[config.mk]
export PLATFORM = ihp-sg13g2
export DESIGN_NAME = rom_arbiter
export DESIGN_NICKNAME = d
export VERILOG_FILES = /design/src/rtl/rom_arb_pkg.sv /design/src/rtl/rom_arb_pick.sv /design/src/rtl/rom_arbiter.sv
export SDC_FILE = /design/constraint.sdc
export NUM_CORES = 1
export LEC_CHECK = 0
export BUFFER_PORTS_ARGS = -buffer_cell sg13g2_buf_2
export CORE_MARGIN = 18
export CORE_UTILIZATION = 54
export DETAILED_ROUTE_END_ITERATION = 10
export HOLD_SLACK_MARGIN = 0.1
export PLACE_DENSITY = 0.84
export SLEW_MARGIN = 0
export SYNTH_ARGS = -nofsm -noshare
export SYNTH_HDL_FRONTEND = slang
export SYNTH_SLANG_ARGS = --single-unit
[constraint.sdc]
create_clock -name clk -period 1.5 [get_ports clk]
set_clock_uncertainty 0.1 [all_clocks]
set_input_delay 0.225 -clock clk [delete_from_list [all_inputs] [get_ports clk]]
set_output_delay 0.225 -clock clk [all_outputs]
set_load 0.01 [all_outputs]
[src/rtl/rom_arb_pkg.sv]
// Shared types and constants for the two-requester ROM arbiter.
package rom_arb_pkg;

    typedef enum logic [1:0] {
        IDLE,
        READ,
        RESP
    } state_t;

    localparam int unsigned NUM_REQ    = 2;
    localparam int unsigned DEF_ADDR_W = 8;
    localparam int unsigned DEF_DATA_W = 8;

endpackage

[src/rtl/rom_arb_pick.sv]
// Combinational winner selection for the ROM arbiter.
// ROM_ARB_RR_EN selects round-robin on contention; otherwise requester 0 has fixed priority.
module rom_arb_pick
    import rom_arb_pkg::*;
(
    input  logic [NUM_REQ-1:0] req_i,
`ifdef ROM_ARB_RR_EN
    input  logic               last_i,
`endif
    output logic [NUM_REQ-1:0] pick_o
);

    always_comb begin
        pick_o = '0;
        if (req_i[0] && req_i[1]) begin
`ifdef ROM_ARB_RR_EN
            // last_i is the index of the previous winner; hand the grant to the other one.
            pick_o = last_i ? 2'b01 : 2'b10;
`else
            pick_o = 2'b01;
`endif
        end else begin
            pick_o = req_i;
        end
    end

endmodule

[src/rtl/rom_arbiter.sv]
// Two-requester arbiter sharing one fixed-latency ROM; one access in flight at a time.
// Define ROM_ARB_RR_EN for round-robin contention handling (default: fixed priority).
module rom_arbiter
    import rom_arb_pkg::*;
#(
    parameter int unsigned ADDR_W  = DEF_ADDR_W,
    parameter int unsigned DATA_W  = DEF_DATA_W,
    parameter int unsigned ROM_LAT = 1
) (
    input  logic               clk,
    input  logic               rst_n,
    input  logic [NUM_REQ-1:0] req,
    input  logic [ADDR_W-1:0]  addr_0,
    input  logic [ADDR_W-1:0]  addr_1,
    output logic [NUM_REQ-1:0] gnt,
    output logic [NUM_REQ-1:0] rvalid,
    output logic [DATA_W-1:0]  rdata,
    output logic               busy,
    output logic               rom_en,
    output logic [ADDR_W-1:0]  rom_addr,
    input  logic [DATA_W-1:0]  rom_dout
);

    localparam int unsigned CntW = $clog2(ROM_LAT + 2);

    state_t               state_q, state_d;
    logic [CntW-1:0]      cnt_q, cnt_d;
    logic [ADDR_W-1:0]    addr_q, addr_d;
    logic [NUM_REQ-1:0]   win_q, win_d;
    logic [DATA_W-1:0]    rdata_q, rdata_d;
    logic [NUM_REQ-1:0]   pick;
`ifdef ROM_ARB_RR_EN
    logic                 last_q, last_d;
`endif

    rom_arb_pick u_pick (
        .req_i  (req),
`ifdef ROM_ARB_RR_EN
        .last_i (last_q),
`endif
        .pick_o (pick)
    );

    always_comb begin
        state_d = state_q;
        cnt_d   = cnt_q;
        addr_d  = addr_q;
        win_d   = win_q;
        rdata_d = rdata_q;
`ifdef ROM_ARB_RR_EN
        last_d  = last_q;
`endif
        case (state_q)
            IDLE: begin
                if (|req) begin
                    state_d = READ;
                    cnt_d   = '0;
                    win_d   = pick;
                    addr_d  = pick[0] ? addr_0 : addr_1;
`ifdef ROM_ARB_RR_EN
                    last_d  = pick[1];
`endif
                end
            end
            READ: begin
                // ROM_LAT+1 cycles in READ: data is on rom_dout by the last one.
                if (cnt_q == CntW'(ROM_LAT)) begin
                    state_d = RESP;
                    cnt_d   = '0;
                    rdata_d = rom_dout;
                end else begin
                    cnt_d = cnt_q + CntW'(1);
                end
            end
            RESP:    state_d = IDLE;
            default: state_d = IDLE;
        endcase
    end

    always_ff @(posedge clk) begin
        if (!rst_n) begin
            state_q <= IDLE;
            cnt_q   <= '0;
            addr_q  <= '0;
            win_q   <= '0;
            rdata_q <= '0;
`ifdef ROM_ARB_RR_EN
            last_q  <= 1'b1;
`endif
        end else begin
            state_q <= state_d;
            cnt_q   <= cnt_d;
            addr_q  <= addr_d;
            win_q   <= win_d;
            rdata_q <= rdata_d;
`ifdef ROM_ARB_RR_EN
            last_q  <= last_d;
`endif
        end
    end

    assign busy     = (state_q != IDLE);
    assign rom_en   = (state_q == READ);
    assign rom_addr = rom_en ? addr_q : '0;
    assign gnt      = (state_q == READ && cnt_q == '0) ? win_q : '0;
    assign rvalid   = (state_q == RESP) ? win_q : '0;
    assign rdata    = rdata_q;

endmodule

* Word level (Yosys, flattened, before mapping)
Index checks and enable logic that the tools add are counted.
** Word-level totals
- Register bits after elaboration :: 22
- Bits of input ports :: 28
- Output and inout port bits :: 22
- Word-level logic and storage cells :: 33
** Cells by class
- Add/subtract/negate cells :: 1
- Equal/unequal tests :: 5
- Mux-type cells :: 11
- Reductions and logical operators :: 11
** Operators by type and width (number)
- 8-bit 2-to-1 mux :: 2
- 2-bit 2-to-1 mux :: 7
- 2-bit case mux with 2 select lines :: 2
- 2-bit AND reduction :: 4
- 2-bit by 1-bit equality test with 1-bit output (second input constant) :: 2
- 2-bit logical NOT :: 2
- 2-bit nonzero test :: 2
- 2-bit by 1-bit adder with 2-bit output (second input constant) :: 1
- 2-bit equality test (second input constant) :: 1
- 1-bit logical AND :: 2
- 2-bit by 1-bit inequality test with 1-bit output (second input constant) :: 1
- 2-bit inequality test (second input constant) :: 1
- 2-bit OR reduction :: 1

* Logic depth before layout (Yosys ltp)
Gate-level depths: netlist of the first run.
- Word-level depth :: 3
- Depth in mapped cells :: 5
- Gate-level depth less buffers :: 4

* Cells and area by module
A second synthesis of the first run with hierarchy kept.
** Second synthesis, totals
- Cell total of the unflattened synthesis :: 130
- Area, all modules :: 2179.1 um2
** By module, submodules not included
- rom_arbiter :: instances 1, cells each 128, area an instance 2159.1 um2, sequential area each 1077.8 um2
- rom_arb_pick :: instances 1, cells each 2, area an instance 20.0 um2, sequential area each 0.0 um2

* Worst setup path after synthesis of the first run
No wires, ideal clock.
- Kind :: register to output
- Start point :: register state_q[1]
- End point :: output port gnt[0]
- Data arrival time :: 0.615 ns
- Required time :: 1.175 ns
- Path slack :: 0.560 ns
- Stages on the path, launching flop included :: 5
- Buffers on the path :: 1
- Cells stage by stage :: dfrbpq_1 > nand2b_2 > buf_4 > nor3_2 > and2_1
** On the way
- Longest elaborated chain between the ends :: 3
** RTL lines
- from (decl) :: line rom_arbiter.sv:26 : state_t state_q, state_d;
- from (signal assigned) :: line rom_arbiter.sv:91 : state_q <= state_d;
- 2-bit by 1-bit equality test with 1-bit output :: line rom_arbiter.sv:105 : assign gnt = (state_q == READ && cnt_q == '0) ? win_q : '0;
- 1-bit logical AND :: line rom_arbiter.sv:105
- 2-bit 2-to-1 mux :: line rom_arbiter.sv:105
- to (decl) :: line rom_arbiter.sv:15 : output logic [NUM_REQ-1:0] gnt,
No other way between the ends.

* Worst setup path after layout of the first run
- Start point :: register state_q[1]
- End point :: output port rom_addr[4]
** On the way
- Longest elaborated chain between the ends :: 2
** RTL lines
- 2-bit by 1-bit equality test with 1-bit output :: line rom_arbiter.sv:103 : assign rom_en = (state_q == READ);
- 8-bit 2-to-1 mux :: line rom_arbiter.sv:104 : assign rom_addr = rom_en ? addr_q : '0;
- to (decl) :: line rom_arbiter.sv:20 : output logic [ADDR_W-1:0] rom_addr,
No other way between the ends.

==> flow_summary.json, run 1 <==
{
  "run_status": "completed",
  "route.vias.total": 1141,
  "input_output_buffers": 49,
  "slew_viol_final": 0,
  "worst_path_largest_cell_delay_ns": 0.23,
  "critPathSlowestCell": "dfrbpq_1",
  "avgRoutedWirePerCell_um": 22.93,
  "fin_util_pct": 76.14,
  "die_width_um": 99.87,
  "dpl.hpwl_um": 3890,
  "io_pins": 50,
  "count_of_antenna_violating_nets_left_after_detailed_routing": 0,
  "setup-violations-final": 0,
  "cts-root-buf": "buf_2",
  "drive_above_1_share_pct": 34.74,
  "clkLatencyLatePin_ns": 0.20,
  "synth.top_cells.by_area": "dfrbpq_1 (49%), mux2_2 (7.2%), a21oi_1 (7.0%)",
  "rows": 16,
  "first_pass_iters": 4,
  "fanout_violations": 0,
  "period_share_pct": 88.78,
  "post_synth_instance_area_sq_um": 2203,
  "timing.reg2reg.setup_slack_ns": 0.45,
  "slew_headroom_pct": 91.24,
  "grt_setup_unrepaired": "false",
  "grt_antenna_before_repair": 0,
  "chipHeight_um": 99.87,
  "synthMostInstantiatedCell": "dfrbpq_1",
  "finalWeightedCongestion": 0.5356,
  "postSynthRegisterBits": 22,
  "hold_class": "input port to register",
  "yosys-top-cells-count": "dfrbpq_1 (22), a21oi_1 (17), nor3_1 (17), and2_1 (12), o21ai_1 (10)",
  "ir_drop_uv": 4888,
  "drt_drc_violations_left": 0,
  "worstPathArrival_ns": 1.01,
  "clock.fmax_mhz": 750.9,
  "htree_num_levels": 2,
  "placed_cell_area_sq_um": 2747,
  "route.detailed.vias_per_inst": 5.357,
  "worst-endpoint-required_ns": 1.17,
  "rr_startpoint": "state_q[1]",
  "route.layer.metal2.wl_um": 2905,
  "via_count_of_the_first_global_routing_pass": 1165,
  "synthCells": 125,
  "grt_overflow_total": 0,
  "crit_fanout": 8,
  "final_net_count": 241,
  "yosysTopAreaCellShare_pct": 48.93,
  "worstSetupPathType": "register to primary output",
  "post_cts_resized": 0,
  "standby_leakage_power_nw": 73.19,
  "worstSetupStartpointType": "register",
  "hold_fix_buffers_cts": 1,
  "grt_usage_pct": 7.309,
  "synth.yosys.seq_area_share_pct": 48.93,
  "syn-mean-instance-area_sq_um": 17.62,
  "synth.largest_area_cell": "dfrbpq_1",
  "routed_wl_metal4_um": 137,
  "clockBufferDepth": 2,
  "initial_utilization_pct": 57.48,
  "finalCriticalPeriod_ns": 1.332,
  "cts_tree": "built",
  "synth_flop_cell": "dfrbpq_1",
  "timing.setup.tns_ns": 0,
  "power_density_nw_per_um2": 436.1,
  "crit_path_cell_trace": "nand2b_2 -> inv_4 -> buf_1 -> and2_1 -> buf_2",
  "clock_sinks": 22,
  "synth.yosys.warnings": 1,
  "n_tap_cell": 0,
  "clk_pin_slew_worst_paths_ns": 0.06,
  "min_from": "rom_dout[2]",
  "grt_start_max_net_pins": 9,
  "grt_first_pass_wirelength_um": 7524,
  "flow.area_growth_from_synthesis_pct": 32.45,
  "ys_types": 29,
  "final_cell_area_sq_um": 2918,
  "timing_worst_slew_pin_value_ns": 0.2198,
  "cts.repair_timing.setup_buffer_count": 0,
  "totalWireLength_um": 4884,
  "number_of_buffers_added_by_the_clock_tree_synthesis_step": 5,
  "drt_first_iter_violations": 72,
  "setup.worst_path.end_class": "primary output",
  "maxCapViolations": 0,
  "design.core.area_sq_um": 3832,
  "totalPowerFinal_mw": 1.272,
  "antennaDiodeCount": 0,
  "floorplan.die_area_sq_um": 9973,
  "wl_metal3_um": 1842,
  "timing.final.hold_violations": 0,
  "worstSetupStartpoint": "state_q[1]"
}
-- flip-flops by register name, indices dropped and copies added, names as in the netlist --
register  cells
addr_q        8
win_q         2
state_q       2
cnt_q         2
rdata         8
-- cell usage in the layout, fill, tap and decap left out, types with 3 or more instances in the layout --
| cell | instances |
|---|---|
| a21oi_1 | 17 |
| a21oi_2 | 3 |
| and2_1 | 12 |
| buf_1 | 11 |
| buf_2 | 54 |
| dfrbpq_1 | 22 |
| dlygate4sd3_1 | 7 |
| inv_1 | 4 |
| mux2_2 | 8 |
| nand3_1 | 8 |
| nor3_1 | 17 |
| o21ai_1 | 10 |
| tiehi | 22 |
-- kinds of logic (layout without fill, tap and decap cells) --
logic type      after synthesis  in the layout  synth area share (%)
buf+inv                      12             79                 7.826
compound gates               32             32                 14.17
flops                        22             22                 48.93
other cells                   1             22                0.3295
simple gates                 50             50                 21.50
mux                           8              8                 7.249
-- layer usage --
metal,part of all wire [%],vias up,GRT usage [%]
Metal1,-,604,-
Metal2,59,512,20.76
Metal3,38,25,9.875
Metal4,2.8,0,0
Metal5,0,-,0
-- final cells by class --
cell class	instances	area, sq um
clock buffer	5	45.36
clock inverter	2	10.89
fill	185	914.5
inverter	5	39.92
multi-input combinational	90	945.3
sequential	22	1078
tie	22	159.7
timing repair buffer	67	638.7
-- through the flow --
step	setup slack (ns)	std cells	hold WS (ns)
after floorplan	0.5597	146	0.1691
after global placement	0.4122	199	0.1845
after detailed placement	0.3643	199	0.1890
after CTS	0.1546	207	0.1006
after global routing	0.06242	213	0.1020
final	0.1683	213	0.1078
-- final timing paths --
check / to / cells past startpoint
hold reg to reg: addr_q[6] / 2
setup / recovery: rom_addr[4] / 5
hold / removal: rdata[2] / 3
setup reg to reg: rdata[6] / 5
-- report_power, final --
| part | total (mW) | switching, mW | internal [mW] |
|---|---|---|---|
| logic | 0.218 | 0.116 | 0.102 |
| clock network | 0.195 | 0.124 | 0.0707 |
| registers | 0.860 | 0.0187 | 0.841 |
-- critical path: cells and delay by family (launching register included) --
kind / cells / cell delay (ns)
buf+inv: 3 / 0.30
flops: 1 / 0.23
simple gates: 2 / 0.29
Power figures use the tool's default switching activity.
==> run 2: changes to the inputs <==
--- a/config.mk
+++ b/config.mk
@@ -7,10 +7,10 @@
 export LEC_CHECK = 0
 export BUFFER_PORTS_ARGS = -buffer_cell sg13g2_buf_2
 export CORE_MARGIN = 18
-export CORE_UTILIZATION = 54
+export CORE_UTILIZATION = 45
 export DETAILED_ROUTE_END_ITERATION = 10
 export HOLD_SLACK_MARGIN = 0.1
-export PLACE_DENSITY = 0.84
+export PLACE_DENSITY = 0.75
 export SLEW_MARGIN = 0
 export SYNTH_ARGS = -nofsm -noshare
 export SYNTH_HDL_FRONTEND = slang
==> constraint.sdc (replaced) <==
create_clock -name clk -period 1.2 [get_ports clk]
set_clock_uncertainty 0.1 [all_clocks]
set_input_delay 0.18 -clock clk [delete_from_list [all_inputs] [get_ports clk]]
set_output_delay 0.18 -clock clk [all_outputs]
set_load 0.01 [all_outputs]
==> run 2 against run 1 <==
Sequential power increased by 26%. Cell area up 4.0%. Global-route usage is 0.88 points lower. Worst hold slack improved by 0.029 ns. Critical path depth unchanged. Die area increased by 13%. Cell count up 3.8%. First-iteration DRC count rose by 19%. Non-clock buffer count rose by 8. Highest routed layer unchanged. Core utilization shrank 12 points.
==> flow_summary.json, run 2 (synthesized netlist as in run 1, its figures left out) <==
{
  "run_status": "completed",
  "grt_overflow_total": 0,
  "finalWeightedCongestion": 0.5151,
  "worstSetupPathType": "register to primary output",
  "drt_first_iter_violations": 86,
  "period_share_pct": 95.51,
  "worst_r2r_endpoint": "rdata[6]",
  "route.vias.total": 1150,
  "final_cell_area_sq_um": 3034,
  "first_pass_iters": 4,
  "grt_start_max_net_pins": 9,
  "ff2ff_path_depth": 5,
  "drt_drc_violations_left": 0,
  "rows": 18,
  "ir_drop_uv": 3757,
  "clkLatencyLatePin_ns": 0.19,
  "n_tap_cell": 0,
  "place.detailed.instances": 199,
  "via_count_of_the_first_global_routing_pass": 1240,
  "finalCriticalPeriod_ns": 1.146,
  "setup-violations-final": 0,
  "wl_metal3_um": 2070,
  "min_from": "req[0]",
  "grt_antenna_before_repair": 0,
  "final_net_count": 249,
  "timing.reg2reg.setup_slack_ns": 0.17,
  "route.detailed.vias_per_inst": 5.204,
  "routed_wl_metal4_um": 58,
  "power_density_nw_per_um2": 558.2,
  "worst_hold_path.num_cells": 3,
  "chipHeight_um": 106.0,
  "worst-endpoint-required_ns": 0.92,
  "clock.fmax_mhz": 872.5,
  "initial_utilization_pct": 46.51,
  "design.core.area_sq_um": 4736,
  "timing.setup.tns_ns": 0,
  "finalNonFillerCells": 221,
  "slew_viol_final": 0,
  "rr_startpoint": "state_q[1]",
  "worstPathArrival_ns": 0.87,
  "fanout_violations": 0,
  "dpl.hpwl_um": 3940,
  "die_width_um": 106.0,
  "timing.final.hold_violations": 0,
  "totalWireLength_um": 4889,
  "crit_fanout": 7,
  "timing_worst_slew_pin_value_ns": 0.1734,
  "commonest_non_fill_non_tap_cell_in_the_layout": "buf_2",
  "placed_cell_area_sq_um": 2749,
  "io_pins": 50,
  "number_of_buffers_added_by_the_clock_tree_synthesis_step": 5,
  "cts-root-buf": "buf_4",
  "clk_pin_slew_worst_paths_ns": 0.04,
  "final_cell_mix": "buf_2 (50), tiehi (22), dfrbpq_1 (20)",
  "clock_sinks": 22,
  "avgRoutedWirePerCell_um": 22.12,
  "count_of_antenna_violating_nets_left_after_detailed_routing": 0,
  "hold_end": "win_q[0]",
  "route.layer.metal2.wl_um": 2760,
  "clockBufferDepth": 2,
  "drive_above_1_share_pct": 35.29,
  "input_output_buffers": 49,
  "floorplan.die_area_sq_um": 11230,
  "grt_usage_pct": 6.431,
  "standby_leakage_power_nw": 127.3,
  "hold_class": "input port to register",
  "fin_hold_ws_ns": 0.1371,
  "worstSetupStartpointType": "register",
  "maxCapViolations": 0,
  "setup.worst_path.end_class": "primary output",
  "slew_headroom_pct": 93.08,
  "antennaDiodeCount": 0,
  "grt_first_pass_wirelength_um": 7869,
  "htree_num_levels": 2,
  "cts_tree": "built",
  "flow.area_growth_from_synthesis_pct": 37.73
}
## run 2: worst max path at each step
| stage | slack, ns | depth (start not counted) | from | endpoint |
|---|---|---|---|---|
| CTS | 0.02 | 5 | state_q[1] | rom_addr[1] |
| floorplan | 0.30 | 4 | state_q[1] | gnt[0] |
| global route | -0.002 | 5 | state_q[1] | rom_addr[5] |
| finish | 0.05 | 5 | state_q[1] | rom_addr[3] |
| detailed placement | 0.17 | 5 | state_q[1] | rom_addr[1] |
| global placement | 0.22 | 5 | req[0] | addr_q[5] |
## run 2: where the power goes
part           switching [mW]  total [mW]  internal [mW]
sequential             0.0239        1.08           1.06
clock                   0.166       0.325          0.159
combinational           0.146       0.286          0.140
total                   0.336        1.69           1.36
## run 2: layout make-up
class	instances	area [sq um]
flip-flops and latches	22	1081
fillers	244	1702
inverters	5	39.92
multi-input cells	90	945.3
clock buffers	5	72.58
clock inverters	2	10.89
repair buffers	75	723.9
tie cells	22	159.7
## run 2: worst max-delay path, cell delays in order (launching register included)
cell and delay [ns]:
dfrbpq_2 0.20, nand2b_2 0.14, inv_4 0.06, buf_4 0.11
and2_1 0.09, buf_2 0.08
## run 2: timing repair
item,CTS,global route
hold endpoints to repair,11,0
pin swaps,0,1
hold buffers,9,0
setup buffers,1,5
gates resized for setup,2,2
setup endpoints to repair,5,6
## run 2: stage by stage
stage	setup WS (ns)	utilization [%]	power, mW
after floorplan	0.3047	-	1.269
after global placement	0.2243	58.05	1.337
after detailed placement	0.1714	58.05	1.348
after CTS	0.01833	63.14	1.691
after global routing	-0.001971	64.06	1.763
final	0.05386	64.06	1.693
## run 2: metal layers
| metal | GRT usage (%) | vias up | part of all wire, % |
|---|---|---|---|
| Metal5 | 0 | - | 0 |
| Metal4 | 0 | 0 | 1.2 |
| Metal3 | 9.430 | 11 | 42 |
| Metal2 | 17.30 | 517 | 56 |
| Metal1 | - | 622 | - |
==> run 3: changes to the inputs <==
--- a/config.mk
+++ b/config.mk
@@ -10,7 +10,7 @@
 export CORE_UTILIZATION = 45
 export DETAILED_ROUTE_END_ITERATION = 10
 export HOLD_SLACK_MARGIN = 0.1
-export PLACE_DENSITY = 0.75
+export PLACE_DENSITY_LB_ADDON = 0.08
 export SLEW_MARGIN = 0
 export SYNTH_ARGS = -nofsm -noshare
 export SYNTH_HDL_FRONTEND = slang
==> run 3 against run 2 <==
Cell count is 0.90% lower. Clock power is essentially flat. Sequential power is essentially flat. Die area did not move. Cell area is essentially flat. Maximum frequency shrank 1.2%. Register-to-register slack about the same. Via count decreased by 3.0%. Sequential cell count did not move. Critical endpoint is now gnt[0].
==> flow_summary.json, run 3 (synthesized netlist as in run 1, its figures left out) <==
{
  "grt_overflow_total": 0,
  "hold_class": "input port to register",
  "worst_hold_path.num_cells": 3,
  "worst-endpoint-required_ns": 0.92,
  "totalPowerFinal_mw": 1.686,
  "clockBufferDepth": 2,
  "design.core.area_sq_um": 4736,
  "clock_sinks": 22,
  "ff2ff_path_depth": 5,
  "crit_fanout": 4,
  "ir_drop_uv": 2716,
  "die_width_um": 106.0,
  "fanout_violations": 0,
  "worstSetupStartpointType": "register",
  "clkLatencyLatePin_ns": 0.19,
  "fin_hold_ws_ns": 0.1756,
  "place.detailed.instances": 199,
  "filler_cell_count": 262,
  "drt_first_iter_violations": 44,
  "run_status": "completed",
  "slew_viol_final": 0,
  "via_count_of_the_first_global_routing_pass": 1238,
  "floorplan.die_area_sq_um": 11230,
  "grt_usage_pct": 6.222,
  "avgRoutedWirePerCell_um": 21.52,
  "critPathSlowestCell": "dfrbpq_2",
  "commonest_non_fill_non_tap_cell_in_the_layout": "buf_2",
  "fin_util_pct": 64.02,
  "grt_first_pass_wirelength_um": 7552,
  "initial_utilization_pct": 46.51,
  "worstSetupPathType": "register to primary output",
  "power_density_nw_per_um2": 556.1,
  "finalCriticalPeriod_ns": 1.160,
  "first_pass_iters": 4,
  "totalWireLength_um": 4713,
  "grt_antenna_before_repair": 0,
  "input_output_buffers": 49,
  "worstPathArrival_ns": 0.88,
  "drt_drc_violations_left": 0,
  "timing.final.hold_violations": 0,
  "timing_worst_slew_pin_value_ns": 0.1952,
  "antennaDiodeCount": 0,
  "timing.setup.tns_ns": 0,
  "number_of_buffers_added_by_the_clock_tree_synthesis_step": 5,
  "drive_above_1_share_pct": 36.53,
  "rows": 18,
  "grt_setup_unrepaired": "true",
  "final_net_count": 247,
  "maxCapViolations": 0,
  "standby_leakage_power_nw": 122.0,
  "setup.worst_path.end_class": "primary output",
  "grt_start_max_net_pins": 9,
  "io_pins": 50,
  "route.vias.total": 1115,
  "crit_path_cell_trace": "nand2b_2 -> buf_2 -> nor3_2 -> and2_1 -> buf_2",
  "route.detailed.vias_per_inst": 5.091,
  "cts-root-buf": "buf_4",
  "dpl.hpwl_um": 3708,
  "setup-violations-final": 0,
  "n_tap_cell": 0,
  "chipHeight_um": 106.0,
  "final_cell_mix": "buf_2 (52), tiehi (22), dfrbpq_1 (20)",
  "flow.area_growth_from_synthesis_pct": 37.64,
  "finalNonFillerCells": 219,
  "worst_path_most_repeated_cell": "buf_2",
  "clk_pin_slew_worst_paths_ns": 0.05,
  "clock.fmax_mhz": 862.0,
  "cts_tree": "built",
  "htree_num_levels": 2,
  "slew_headroom_pct": 92.22,
  "finalWeightedCongestion": 0.5322,
  "count_of_antenna_violating_nets_left_after_detailed_routing": 0,
  "period_share_pct": 96.67,
  "worst_path_largest_cell_delay_ns": 0.20
}
run 3: through the flow:
step,area (sq um),worst slack [ns]
6_report,3032,0.03994
5_1_grt,3032,-0.008544
4_1_cts,3016,0.009440
3_5_place_dp,2749,0.1841
3_3_place_gp,2749,0.2119
2_1_floorplan,2355,0.3047
run 3: path summary, 6_finish.rpt:
check | startpoint | to | slack (ns)
worst max-delay path | state_q[1] | gnt[0] | 0.04
worst min-delay path | req[1] | win_q[1] | 0.18
worst max register to register | state_q[1] | rdata[1] | 0.17
worst min register to register | addr_q[6] | addr_q[6] | 0.19
run 3: routing by layer:
metal / routed length (um) / GRT usage (%) / up-vias
Metal2: 2719 / 16.95 / 482
Metal5: 0 / 0 / -
Metal1: - / - / 620
Metal4: 71 / 0 / 0
Metal3: 1921 / 8.968 / 13
run 3: critical path: cells and delay by family (launching register included):
kind,cells,cell delay (ns)
buf+inv,2,0.18
flops,1,0.20
simple gates,3,0.30
run 3: what timing repair did:
action,4_1_cts,5_1_grt
setup buffers,2,1
gates resized for setup,3,3
endpoints found under the setup margin,4,6
pin swaps,0,2
hold buffers,10,0
hold endpoints to repair,12,0
run 3: power breakdown:
part           internal [mW]  switching, mW  total (mW)
clock                  0.159          0.164       0.322
sequential              1.06         0.0232        1.08
combinational          0.140          0.142       0.281
run 3: layout make-up:
class	count	area, sq um	area share (%)
inverters	5	39.92	1.317
clock inverters	2	10.89	0.3591
repair buffers	73	722.1	23.82
flip-flops and latches	22	1081	35.67
tie cells	22	159.7	5.266
multi-input cells	90	945.3	31.18
clock buffers	5	72.58	2.394
